[src/rtl/multicycle_ctrl.sv]
// rtl/multicycle_ctrl.sv - multi-cycle IF/ID/EXE/MEM/WB sequencer for the MIPS-subset datapath
// Decodes OP/func into an instruction class, then drives datapath selects per phase.
module multicycle_ctrl #(
  parameter int CNT_W = 32
) (
  input  logic             clk,
  input  logic             rst,
  input  logic [5:0]       OP,
  input  logic [5:0]       func,
  input  logic             ZF,
  output logic             PC_Write,
  output logic [1:0]       PC_s,
  output logic             IR_Write,
  output logic             Write_Reg,
  output logic             Mem_Write,
  output logic [1:0]       w_r_s,
  output logic [1:0]       wr_data_s,
  output logic             imm_s,
  output logic             rt_imm_s,
  output logic [2:0]       ALU_OP,
  output logic [2:0]       state,
  output logic             inst_done,
  output logic             illegal,
  output logic [CNT_W-1:0] inst_cnt
);

  typedef enum logic [2:0] {
    S_IF  = 3'b000,
    S_ID  = 3'b001,
    S_EXE = 3'b010,
    S_MEM = 3'b011,
    S_WB  = 3'b100
  } state_t;

  typedef enum logic [3:0] {
    C_RALU, C_JR, C_IALU, C_LW, C_SW, C_BEQ, C_BNE, C_J, C_JAL, C_ILL
  } cls_t;

  localparam logic [2:0] ALU_AND = 3'b000;
  localparam logic [2:0] ALU_OR  = 3'b001;
  localparam logic [2:0] ALU_XOR = 3'b010;
  localparam logic [2:0] ALU_NOR = 3'b011;
  localparam logic [2:0] ALU_ADD = 3'b100;
  localparam logic [2:0] ALU_SUB = 3'b101;
  localparam logic [2:0] ALU_SLT = 3'b110;
  localparam logic [2:0] ALU_SLL = 3'b111;

  state_t           state_q, state_d;
  logic [CNT_W-1:0] cnt_q, cnt_d;

  cls_t       cls;
  logic [2:0] alu_dec;
  logic       sext_dec;

  logic       pcw_r, irw_r, wreg_r, memw_r, done_r, ill_r, imm_r, rti_r;
  logic [1:0] pcs_r, wrs_r, wds_r;
  logic [2:0] alu_r;

  always_comb begin
    cls      = C_ILL;
    alu_dec  = ALU_AND;
    sext_dec = 1'b0;
    case (OP)
      6'b000000: begin
        cls = C_RALU;
        case (func)
          6'b100000: alu_dec = ALU_ADD;
          6'b100010: alu_dec = ALU_SUB;
          6'b100100: alu_dec = ALU_AND;
          6'b100101: alu_dec = ALU_OR;
          6'b100110: alu_dec = ALU_XOR;
          6'b100111: alu_dec = ALU_NOR;
          6'b101010: alu_dec = ALU_SLT;
          6'b000100: alu_dec = ALU_SLL;
          6'b001000: cls = C_JR;
          default:   cls = C_ILL;
        endcase
      end
      6'b001000: begin cls = C_IALU; alu_dec = ALU_ADD; sext_dec = 1'b1; end
      6'b001100: begin cls = C_IALU; alu_dec = ALU_AND; end
      6'b001101: begin cls = C_IALU; alu_dec = ALU_OR;  end
      6'b001110: begin cls = C_IALU; alu_dec = ALU_XOR; end
      6'b100011: begin cls = C_LW;   alu_dec = ALU_ADD; sext_dec = 1'b1; end
      6'b101011: begin cls = C_SW;   alu_dec = ALU_ADD; sext_dec = 1'b1; end
      6'b000100: begin cls = C_BEQ;  alu_dec = ALU_SUB; sext_dec = 1'b1; end
      6'b000101: begin cls = C_BNE;  alu_dec = ALU_SUB; sext_dec = 1'b1; end
      6'b000010: cls = C_J;
      6'b000011: cls = C_JAL;
      default:   cls = C_ILL;
    endcase
  end

  always_comb begin
    state_d = S_IF;
    pcw_r   = 1'b0;
    irw_r   = 1'b0;
    wreg_r  = 1'b0;
    memw_r  = 1'b0;
    done_r  = 1'b0;
    ill_r   = 1'b0;
    imm_r   = 1'b0;
    rti_r   = 1'b0;
    pcs_r   = 2'b00;
    wrs_r   = 2'b00;
    wds_r   = 2'b00;
    alu_r   = ALU_AND;
    case (state_q)
      S_IF: begin
        irw_r   = 1'b1;
        pcw_r   = 1'b1;
        state_d = S_ID;
      end
      S_ID: begin
        case (cls)
          C_J: begin
            pcw_r  = 1'b1;
            pcs_r  = 2'b11;
            done_r = 1'b1;
          end
          // PC_new already holds PC+4, so the link value is ready here.
          C_JAL: begin
            pcw_r  = 1'b1;
            pcs_r  = 2'b11;
            wreg_r = 1'b1;
            wrs_r  = 2'b10;
            wds_r  = 2'b10;
            done_r = 1'b1;
          end
          C_ILL: begin
            ill_r  = 1'b1;
            done_r = 1'b1;
          end
          default: state_d = S_EXE;
        endcase
      end
      S_EXE: begin
        case (cls)
          C_RALU: begin
            alu_r   = alu_dec;
            state_d = S_WB;
          end
          C_JR: begin
            pcw_r  = 1'b1;
            pcs_r  = 2'b01;
            done_r = 1'b1;
          end
          C_IALU: begin
            alu_r   = alu_dec;
            imm_r   = sext_dec;
            rti_r   = 1'b1;
            state_d = S_WB;
          end
          C_LW, C_SW: begin
            alu_r   = alu_dec;
            imm_r   = 1'b1;
            rti_r   = 1'b1;
            state_d = S_MEM;
          end
          C_BEQ, C_BNE: begin
            alu_r  = alu_dec;
            pcs_r  = 2'b10;
            imm_r  = 1'b1;
            pcw_r  = (cls == C_BEQ) ? ZF : ~ZF;
            done_r = 1'b1;
          end
          default: state_d = S_IF;
        endcase
      end
      S_MEM: begin
        // Keep the effective address on the ALU output while the RAM is accessed.
        alu_r = ALU_ADD;
        imm_r = 1'b1;
        rti_r = 1'b1;
        case (cls)
          C_SW: begin
            memw_r = 1'b1;
            done_r = 1'b1;
          end
          C_LW:    state_d = S_WB;
          default: state_d = S_IF;
        endcase
      end
      S_WB: begin
        done_r = 1'b1;
        case (cls)
          C_RALU: begin
            wreg_r = 1'b1;
            alu_r  = alu_dec;
          end
          C_IALU: begin
            wreg_r = 1'b1;
            wrs_r  = 2'b01;
            alu_r  = alu_dec;
            imm_r  = sext_dec;
            rti_r  = 1'b1;
          end
          C_LW: begin
            wreg_r = 1'b1;
            wrs_r  = 2'b01;
            wds_r  = 2'b01;
          end
          default: wreg_r = 1'b0;
        endcase
      end
      default: state_d = S_IF;
    endcase
  end

  assign cnt_d = done_r ? cnt_q + CNT_W'(1) : cnt_q;

  always_ff @(posedge clk or posedge rst) begin
    if (rst) begin
      state_q <= S_IF;
      cnt_q   <= '0;
    end else begin
      state_q <= state_d;
      cnt_q   <= cnt_d;
    end
  end

  // Reset overrides every decoded output so an aborted instruction cannot write.
  assign PC_Write  = pcw_r  & ~rst;
  assign IR_Write  = irw_r  & ~rst;
  assign Write_Reg = wreg_r & ~rst;
  assign Mem_Write = memw_r & ~rst;
  assign inst_done = done_r & ~rst;
  assign illegal   = ill_r  & ~rst;
  assign imm_s     = imm_r  & ~rst;
  assign rt_imm_s  = rti_r  & ~rst;
  assign PC_s      = rst ? 2'b00 : pcs_r;
  assign w_r_s     = rst ? 2'b00 : wrs_r;
  assign wr_data_s = rst ? 2'b00 : wds_r;
  assign ALU_OP    = rst ? 3'b000 : alu_r;
  assign state     = state_q;
  assign inst_cnt  = cnt_q;

endmodule

[config.mk]
export PLATFORM = asap7
export DESIGN_NAME = multicycle_ctrl
export DESIGN_NICKNAME = d
export VERILOG_FILES = /design/src/rtl/multicycle_ctrl.sv
export SDC_FILE = /design/constraint.sdc
export NUM_CORES = 1
export LEC_CHECK = 0
export BUFFER_PORTS_ARGS = -buffer_cell BUFx2_ASAP7_75t_R
export CORE_ASPECT_RATIO = 0.9
export CORE_MARGIN = 1
export CORE_UTILIZATION = 50
export CORNER = TC
export DETAILED_ROUTE_END_ITERATION = 8
export PLACE_DENSITY_LB_ADDON = 0.12
export SYNTH_ARGS = -nofsm -noshare
export SYNTH_HDL_FRONTEND = slang
export SYNTH_SLANG_ARGS = --single-unit
export TNS_END_PERCENT = 100
[constraint.sdc]
# times in ps, capacitances in fF
create_clock -name clk -period 440 [get_ports clk]
set_input_delay 110 -clock clk [delete_from_list [all_inputs] [get_ports clk]]
set_output_delay 110 -clock clk [all_outputs]
set_load 2 [all_outputs]
# After elaboration in Yosys (flattened, before gate mapping)
# Cells that the tools add are included.
[op_classes]
addsub = 1
mux = 45
eq_ne = 32
bitwise_logic = 10
n_reduce_logical = 19
[op_table]
columns = ["op", "count"]
rows = [
  ["$eq 6x6->1 const B", 9],
  ["$add 32x1->32 const B", 1],
  ["$pmux 4 s8", 1],
  ["$eq 6x4->1 const B", 5],
  ["$pmux 3 s7", 1],
  ["$eq 6x3->1 const B", 3],
  ["$mux 1", 17],
  ["$eq 4x3->1 const B", 4],
  ["$pmux 2 s2", 4],
  ["$pmux 3 s5", 1],
  ["$reduce_or 3->1", 5],
  ["$eq 6x2->1 const B", 2],
  ["$mux 2", 6],
  ["$mux 3", 4],
  ["$pmux 3 s4", 1],
  ["$reduce_or 2->1", 6],
  ["$pmux 1 s3", 3],
  ["$pmux 3 s3", 1],
  ["$and 1x1->1", 8],
  ["$eq 4x2->1 const B", 2],
  ["$eq 4x4->1 const B", 2],
  ["$pmux 4 s2", 1],
  ["$reduce_or 4->1", 2],
  ["$reduce_or 8->1", 1],
  ["other kinds (13)", 17],
]
[word_totals]
out_inout_bits = 52
in_bits = 15
register_bits = 35
elab_cells = 109

# Longest topological paths before layout
# Gate-level depths: netlist of the first run.
[depth]
depth_word = 9
ltp_mapped = 9
ltp_nobuf = 7

# Worst setup path after synthesis of the first run
# OpenSTA, ideal clock, no wires.
[synth_timing]
path_kind = "in2out"
from = "input port rst"
to = "output port wr_data_s[1]"
cell_stages = 4
arrival_time_ps = 369.8
n_path_buf = 2
required_time_ps = 330.0
path_slack_ps = -39.8
path_cell_list = "BUFx2 INVx1 AND4x1 BUFx2"
[synth_via]
elab_chain_cells = 1
[synth_rtl]
columns = ["item", "line_no", "rtl"]
rows = [
  ["from (decl)", "7", "input logic rst,"],
  ["$mux 2", "232", "assign wr_data_s = rst ? 2'b00 : wds_r;"],
  ["to (decl)", "17", "output logic [1:0] wr_data_s,"],
]
# Every way passes these cells.

# Worst setup path in the final report of the first run
[layout_timing]
from = "input port func[0]"
to = "output port inst_done"
[layout_via]
elab_chain_cells = 9
elab_cells_between_ends = 26
cone_classes = "16 x eq/ne; 6 x mux; 1 x bitwise; 3 x reduce/logical"
[layout_rtl]
columns = ["item", "line_no", "rtl"]
rows = [
  ["from (decl)", "9", "input logic [5:0] func,"],
  ["$eq 6x3->1 / $eq 6x6->1 (equally long branches)", "66", "case (func)"],
  ["$reduce_or 8->1 (no source line)", "-", ""],
  ["$pmux 4 s2 *", "66", ""],
  ["$pmux 4 s8 *", "63", "case (OP)"],
  ["$eq 4x3->1, or another cell as far along", "137", "case (cls)"],
  ["$reduce_or 3->1 (no source line)", "-", ""],
  ["$mux 1 (on tied branches)", "137, 114", ""],
  ["$pmux 1 s4 *", "107", "case (state_q)"],
  ["$and 1x1->1 *", "226", "assign inst_done = done_r & ~rst;"],
  ["to (decl)", "22", "output logic inst_done,"],
]
# Every way passes the cells marked *; elsewhere a longest branch is shown, timed or not.

==> results of run 1 <==
## layout by cell type (no fill, tap or decap), types with 2 or more instances in the layout
master and n:
NOR2x1 20, AND5x1 2, XNOR2x1 29, OR4x1 10, TIEHIx1 35, AOI211x1 3, INVx2 4, OR3x1 16
BUFx2 59, INVx1 53, BUFx6f 12, NAND2x1 8, INVx3 5, AND4x1 6, AO32x1 5, BUFx12f 2
AND2x2 5, DFFASRHQNx1 35, AO21x1 15, BUFx3 52, OA21x2 21, NAND3x1 2, AND2x4 2, OR2x2 8
AOI21x1 2, OA211x2 25, BUFx4f 2, AND3x1 14, XNOR2x2 3, OR5x1 5, OAI21x1 3
## final timing paths
kind,to,cells after the start,slack [ps],start
setup / recovery,inst_done,8,0.6,func[0]
hold / removal,inst_cnt[31],1,57,inst_cnt[31]
setup reg to reg,inst_cnt[26],7,56,inst_cnt[2]
hold reg to reg,inst_cnt[31],1,57,inst_cnt[31]
max in group asynchronous,inst_cnt[16],3,291,rst
min in group asynchronous,inst_cnt[24],3,98,rst
## kinds of logic (layout without fill, tap and decap cells)
| family | after synthesis | in the layout | share of synthesized area (%) |
|---|---|---|---|
| AND/OR/NAND/NOR | 102 | 102 | 23.3 |
| buffers and inverters | 78 | 192 | 10.3 |
| AO/OA/AOI/OAI | 75 | 75 | 19.9 |
| flip-flops | 35 | 35 | 32.2 |
| XOR/XNOR | 33 | 33 | 13.9 |
| adder cells (fa/ha/maj) | 1 | 1 | 0.319 |
| other | 1 | 35 | 0.106 |
## metal layers
metal / share of wire [%] / vias up / global-route usage [%]
M1: - / 1311 / -
M2: 39 / 1878 / 22.8
M3: 45 / 237 / 16.6
M4: 13 / 46 / 3.31
M5: 3.0 / 0 / 1.69
M6: 0 / 0 / 0
M7: 0 / - / 0
## registers in the layout, indices dropped and copies added, names as in the netlist
signal,count
inst_cnt,32
state,3
## power breakdown
group	total [W]	internal (W)	leakage [nW]	switching [W]
Clock	0.0000624	0.0000296	0.964	0.0000329
Sequential	0.000158	0.000119	6.13	0.0000384
Combinational	0.000187	0.0000944	39.6	0.0000929
Total	0.000407	0.000243	46.6	0.000164
## cell type report
cell class	count	area, um^2
Sequential cell	35	13.3
Fill cell	472	24.3
Timing Repair Buffer	122	11.0
Tap cell	62	1.81
Clock buffer	7	0.744
Inverter	62	2.93
Multi-Input combinational cell	211	23.9
Tie cell	35	1.53
Clock inverter	1	0.0729
## per-stage QoR
stage	total power [W]	utilization [%]
after floorplan	0.000279	-
after global placement	0.000335	65.1
after CTS	0.000403	68.1
after detailed placement	0.000337	65.1
after global routing	0.000423	69.4
final	0.000407	69.4
## what timing repair did
item | in CTS | in global routing
gates cloned | 0 | 0
endpoints found under the setup margin | 7 | 5
setup buffers | 7 | 6
pin swaps | 18 | 11
gates resized for setup | 33 | 16
==> results.yml, run 1 <==
global_route:
  grt_pass1_wl_mm: 1.48
  grt_pass1_vias: 3147
  track_usage_pct: 9.07
  overflow: 0
  grt_max_degree: 32
final_layout:
  insertedDiodeCount: 0
  instances_no_fill: 535
  syn_to_final_growth_pct: 34.1
  final_area_um2: 55.2
  nets: 487
  drive_gt1_share_pct: 44.2
synth:
  avgSynthCellArea_um2: 0.127
  yosys.area.top_type: "DFFASRHQNx1"
  yosys_warnings: 1
  yosysSeqAreaShare_pct: 32.2
  syn_area_um2: 41.2
  yosysTopAreaCellShare_pct: 32.2
  ys_async_sr_fraction_pct: 100
  dominantRegCellSynth: "DFFASRHQNx1"
  synth_cell_types: 31
  synth_seq_cells: 35
  synth_most_common_cell: "INVx1"
  synth_area_leaders: "DFFASRHQNx1, XNOR2x1, OA211x2, INVx1, OA21x2"
  netlist_instances: 325
  synthTopCellsByCount: "INVx1, DFFASRHQNx1, XNOR2x1"
critical_path:
  crit_buf_inv: 2
  max_stage_delay_ps: 52
  slowest_stage: "OR5x1"
  crit_type: "primary input to primary output"
  worstPathRequired_ps: 330
  start_kind: "primary input"
  cp-end-kind: "primary output"
  crit_family: "simple AND/OR/NAND/NOR gates"
  crit_chain: "BUFx2, OR5x1, AO21x1, AO32x1, OA21x2, OR2x2, AND2x4, BUFx6f"
  cp.arrival_ps: 329
  cp_max_fo: 4
cts:
  holdBufCountCts: 0
  path_clk_slew_ps: 35
  htreeDepth: 2
  cts_tree: "done"
  cts-root-buf: "BUFx2"
  clock_sinks: 35
  numCtsBuffers: 5
  clockBufferDepth: 2
  insertion_delay_ps: 53
drt:
  drt-pass1-iter-count: 3
  wl_m3_um: 412
  drc_errors: 0
  wire_per_inst_um: 1.69
  routed_wl_um: 906
  ant_nets: 0
  vias: 3472
  via_per_inst: 6.49
  wl_m4_um: 116
  drt_iter0_markers: 127
  wl_m2_um: 349
sta:
  max_freq_mhz: 2280
  hold_violations: 0
  fin_ws_ps: 0.553
  holdWs_ps: 57.0
  worst_pin_slew_ps: 85.4
  rsz0062_at_grt: "yes"
  max_slew_margin_pct: 73.3
  final.setup.tns_ps: 0
  setup_viol: 0
  clock_skew_ps: 4.98
  post-route-min-period_ps: 439
  slew_viol_final: 0
  fin_crit_sh_pct: 99.9
floorplanning:
  dieWidth_um: 11.6
  initial_core_util_pct: 51.8
  rows: 31
  fp.dieArea_um2: 123
  die_h_um: 10.6
  coreArea_um2: 79.5
  io_pins: 67
worst_hold_path:
  hp-class: "flip-flop to flip-flop"
place:
  place_area_um2: 51.8
  io_buffers: 66
  post-place-cells: 514
  dp_hpwl_um: 701
  place_congestion: 0.577
  place_ws_ps: -24.2
job:
  maxCapViolations: 0
pwr:
  vdd_drop_max_mv: 3.03
  power_leakage_nw: 46.6
  p_per_area_nw_per_um2: 7380
run_status:
  status: "finished clean"
Note: power is estimated with default switching activity, not from simulation.
==> inputs of run 2 (changes only) <==
--- a/config.mk
+++ b/config.mk
@@ -12,6 +12,7 @@
 export CORNER = TC
 export DETAILED_ROUTE_END_ITERATION = 8
 export PLACE_DENSITY_LB_ADDON = 0.12
+export REMOVE_ABC_BUFFERS = 1
 export SYNTH_ARGS = -nofsm -noshare
 export SYNTH_HDL_FRONTEND = slang
 export SYNTH_SLANG_ARGS = --single-unit
==> run 2 against run 1 <==
  * The flow now finishes with violations (negative setup slack)
  * Sequential share of layout area decreased by 0.26 points
  * Maximum frequency decreased by 0.58%
  * Critical path depth increased by 1
  * Final cell count decreased by 0.37%
  * Total power increased by 2.5%
  * Sequential power about the same
  * Global-route usage decreased by 0.13 points
==> results.yml, run 2 (synthesis results as in run 1) <==
global_route:
  track_usage_pct: 8.93
  grt_pass1_vias: 3151
  grt_max_degree: 32
  overflow: 0
  grt_pass1_wl_mm: 1.46
sta:
  clock_skew_ps: 5.57
  hold_violations: 0
  post-route-min-period_ps: 442
  setup_viol: 3
  fin_crit_sh_pct: 100
  max_freq_mhz: 2260
  fin_ws_ps: -2.03
  worst_pin_slew_ps: 82.7
  rsz0062_at_grt: "yes"
  max_slew_margin_pct: 74.2
  slew_viol_final: 0
cts:
  numCtsBuffers: 5
  cts_tree: "done"
  clockBufferDepth: 2
  path_clk_slew_ps: 36
  holdBufCountCts: 0
  clock_sinks: 35
  cts-root-buf: "BUFx2"
  insertion_delay_ps: 53
  htreeDepth: 2
run_status:
  violations: "negative setup slack"
  status: "finished, violations left"
job:
  maxCapViolations: 0
drt:
  drt-pass1-iter-count: 4
  routed_wl_um: 929
  drc_errors: 0
  vias: 3510
  ant_nets: 0
  via_per_inst: 6.59
  drt_iter0_markers: 48
  wire_per_inst_um: 1.74
critical_path:
  max_stage_delay_ps: 48
  path_depth: 9
  start_kind: "primary input"
  cp_max_fo: 5
  slowest_stage: "AND4x2"
  cp.arrival_ps: 332
  crit_chain: "BUFx12f, BUFx6f, OR3x1, OR2x2, NAND3x1, AND4x2, AND2x4, OA211x2, BUFx3"
  crit_buf_inv: 3
  crit_family: "simple AND/OR/NAND/NOR gates"
  r2r_cells: 7
  crit_type: "primary input to primary output"
  worstPathRequired_ps: 330
  cp-end-kind: "primary output"
final_layout:
  syn_to_final_growth_pct: 35.6
  layout_common_cells: "BUFx2, INVx1, BUFx3, DFFASRHQNx1, TIEHIx1"
  final_area_um2: 55.8
  largest_reg_flops: 32
  instances_no_fill: 533
  final_util_pct: 70.2
  drive_gt1_share_pct: 44.2
  nets: 485
  nFillCells: 456
  layout_commonest_cell: "BUFx2"
  insertedDiodeCount: 0
pwr:
  vdd_drop_max_mv: 2.74
  p_total_w: 0.000417
  power_leakage_nw: 47.6
  p_per_area_nw_per_um2: 7480
place:
  place_congestion: 0.609
  io_buffers: 66
  place_area_um2: 52.0
  dp_hpwl_um: 694
  post-place-cells: 516
worst_hold_path:
  hp-class: "flip-flop to flip-flop"
  holdPathStages: 1
floorplanning:
  rows: 31
  coreArea_um2: 79.5
  fp.dieArea_um2: 123
  initial_core_util_pct: 51.8
  dieWidth_um: 11.6
  die_h_um: 10.6
  io_pins: 67
## run 2: what timing repair did
| action | 4_1_cts | 5_1_grt |
|---|---|---|
| gates cloned | 0 | 0 |
| setup buffers | 6 | 4 |
| resized for setup | 46 | 15 |
| pin swaps | 21 | 10 |
| endpoints found under the setup margin | 6 | 6 |
## run 2: where the power goes
group | switching (W) | internal [W]
logic | 0.0000932 | 0.0000945
clock network | 0.0000320 | 0.0000400
registers | 0.0000385 | 0.000119
## run 2: worst register-to-register path, stage delays in order (launching register included)
cell	delay [ps]
DFFASRHQNx1	81
OR4x1	53
OR4x1	46
NOR2x1	24
AND3x1	47
AND3x1	48
OA211x2	37
XNOR2x1	22
## run 2: path summary, 6_finish.rpt
| path | slack [ps] | to | from |
|---|---|---|---|
| max in group asynchronous | 267 | inst_cnt[8] | rst |
| min reg2reg | 60 | inst_cnt[31] | inst_cnt[31] |
| min | 60 | inst_cnt[31] | inst_cnt[31] |
| max | -2 | ALU_OP[1] | func[3] |
| min in group asynchronous | 116 | inst_cnt[26] | rst |
| max reg2reg | 62 | inst_cnt[25] | inst_cnt[2] |
## run 2: final cells by class
cell class | count | area (um^2) | area share (%)
timing repair buffer | 120 | 11.4 | 20.4
tie | 35 | 1.53 | 2.74
inverter | 62 | 2.92 | 5.22
sequential | 35 | 13.3 | 23.8
tap | 62 | 1.81 | 3.24
clock buffer | 8 | 0.977 | 1.75
multi-input combinational | 211 | 24.0 | 42.9
## run 2: through the flow
step	worst slack [ps]	TNS [ps]	hold WS, ps
after floorplan	-42.2	-53.3	57.1
after CTS	0.00103	0	60.6
after global placement	-22.6	-96.4	58.4
after detailed placement	-26.0	-110	62.0
final	-2.03	-2.48	60.2
after global routing	-5.84	-19.8	62.2
## run 2: layer usage
metal,global-route usage [%],wire (um)
M6,0,0
M7,0,0
M4,2.95,120
M3,16.2,415
M2,22.5,356
M5,2.13,37
==> inputs of run 3 (changes only) <==
==> constraint.sdc (replaced) <==
# times in ps, capacitances in fF
create_clock -name clk -period 420 [get_ports clk]
set_input_delay 105 -clock clk [delete_from_list [all_inputs] [get_ports clk]]
set_output_delay 105 -clock clk [all_outputs]
set_load 2 [all_outputs]
==> run 3 against run 2 <==
  * The run still ends with negative setup slack unresolved
  * Die area stayed put
  * Setup slack worse by 13 ps
  * Clock-buffer cell count shrank 1
  * Sequential power rose by 4%
  * Clock power decreased by 9.7%
  * Register-to-register slack worse by 22 ps
  * Utilization increased by 1.0 points
  * Sequential share of layout area decreased by 0.34 points
  * Wire length grew 1.7%
  * Critical path depth grew 1
  * First-iteration DRC count up 75%
  * Combinational power rose by 9%
  * Highest routed layer unchanged
==> results.yml, run 3 (synthesis results as in run 1) <==
run_status:
  status: "finished, violations left"
  violations: "negative setup slack"
drt:
  vias: 3576
  drt_iter0_markers: 84
  wire_per_inst_um: 1.75
  wl_m3_um: 422
  drc_errors: 0
  ant_nets: 0
  wl_m4_um: 117
  routed_wl_um: 945
  via_per_inst: 6.61
  drt-pass1-iter-count: 2
  wl_m2_um: 363
worst_hold_path:
  hp-class: "flip-flop to flip-flop"
  holdPathStages: 1
  min_from: "inst_cnt[31]"
  hold_end: "inst_cnt[31]"
final_layout:
  largest_reg_flops: 32
  insertedDiodeCount: 0
  drive_gt1_share_pct: 45.3
  nets: 493
  layout_commonest_cell: "BUFx3"
  syn_to_final_growth_pct: 37.6
  instances_no_fill: 541
  layout_common_cells: "BUFx3, BUFx2, INVx1, DFFASRHQNx1, TIEHIx1"
  nFillCells: 429
critical_path:
  start_kind: "primary input"
  crit_type: "primary input to primary output"
  max_stage_delay_ps: 34
  slowest_stage: "OR3x1"
  crit_buf_inv: 4
  cpMostUsedCell: "BUFx3"
  rr_startpoint: "inst_cnt[2]"
  cp_max_fo: 4
  r2r_cells: 7
  crit_chain: "BUFx12f, OR2x2, BUFx3, OR3x1, BUFx3, OA22x2, OAI21x1, OR2x2, AND2x2, BUFx3"
  worstPathRequired_ps: 315
  cp-end-kind: "primary output"
  crit_family: "simple AND/OR/NAND/NOR gates"
  cp.arrival_ps: 330
  r2r_slack_ps: 39
  reg2reg_to: "inst_cnt[21]"
sta:
  clock_skew_ps: 6.12
  hold_violations: 0
  final.setup.tns_ps: -37.9
  max_slew_margin_pct: 75.8
  fin_crit_sh_pct: 103
  setup_viol: 4
  slew_viol_final: 0
  post-route-min-period_ps: 435
  max_freq_mhz: 2300
  fin_ws_ps: -14.5
  worst_pin_slew_ps: 77.4
  rsz0062_at_grt: "yes"
pwr:
  vdd_drop_max_mv: 2.93
  p_per_area_nw_per_um2: 7670
  power_leakage_nw: 48.8
floorplanning:
  fp.dieArea_um2: 123
  rows: 31
  die_h_um: 10.6
  coreArea_um2: 79.5
  initial_core_util_pct: 51.8
  dieWidth_um: 11.6
  io_pins: 67
cts:
  htreeDepth: 2
  clock_sinks: 35
  numCtsBuffers: 5
  cts_tree: "done"
  cts-root-buf: "BUFx2"
  insertion_delay_ps: 54
  path_clk_slew_ps: 34
  clockBufferDepth: 2
global_route:
  track_usage_pct: 9.23
  grt_pass1_vias: 3177
  grt_pass1_wl_mm: 1.48
  overflow: 0
  grt_max_degree: 31
place:
  dp_hpwl_um: 687
  place_congestion: 0.587
  io_buffers: 66
  post-place-cells: 516
  place_ws_ps: -33.0
job:
  maxCapViolations: 0
## run 3: how the worst max path moves through the flow
| stage | startpoint | end | depth (start not counted) |
|---|---|---|---|
| after global placement | OP[0] | ALU_OP[1] | 9 |
| after CTS | state[0] | inst_done | 8 |
| final | OP[5] | inst_done | 10 |
| after detailed placement | OP[5] | inst_done | 9 |
| after global routing | state[0] | inst_done | 8 |
| after floorplan | OP[5] | inst_done | 7 |
## run 3: cell type report
class / instances / area [um^2] / area share, %
clock buffer: 7 / 0.744 / 1.31
clock inverter: 1 / 0.0729 / 0.129
inverter: 62 / 2.90 / 5.12
multi-input combinational: 211 / 24.0 / 42.3
sequential: 35 / 13.3 / 23.4
tap: 62 / 1.81 / 3.19
tie: 35 / 1.53 / 2.70
timing repair buffer: 128 / 12.4 / 21.8
## run 3: report_power, final
part	internal [W]	switching, W	total, W
clock network	0.0000309	0.0000341	0.0000650
registers	0.000125	0.0000405	0.000165
logic	0.000105	0.0000991	0.000204
total	0.000261	0.000174	0.000434
## run 3: repair_timing
| action | CTS | global route |
|---|---|---|
| setup buffers | 13 | 3 |
| pin swaps | 28 | 13 |
| gates cloned | 0 | 1 |
| setup endpoints to repair | 9 | 7 |
| hold buffers | 0 | 0 |
| gates resized for setup | 58 | 12 |
## run 3: metrics by stage
stage          hold slack, ps  instance area [um^2]  utilization [%]  power [W]
2_1_floorplan            57.1                  41.2                -   0.000280
3_3_place_gp             58.4                  51.8             65.2   0.000347
3_5_place_dp             59.7                  51.8             65.2   0.000349
4_1_cts                  58.3                  55.7             70.0   0.000430
5_1_grt                  61.8                  56.7             71.2   0.000449
6_report                 57.7                  56.7             71.2   0.000434
## run 3: worst register-to-register path, stage by stage, from the launching register on
cell,delay [ps]
DFFASRHQNx1,80
OR4x1,53
OR4x1,46
NOR2x1,25
AND3x1,48
AND3x1,51
OA211x2,39
XNOR2x1,22
## run 3: layer usage
metal	global-route usage (%)	vias up	share of wire [%]
M5	2.93	0	4.3
M2	23.2	1930	38
M6	0	0	0
M3	16.2	277	45
M4	3.14	44	12
M7	0	-	0
M1	-	1325	-
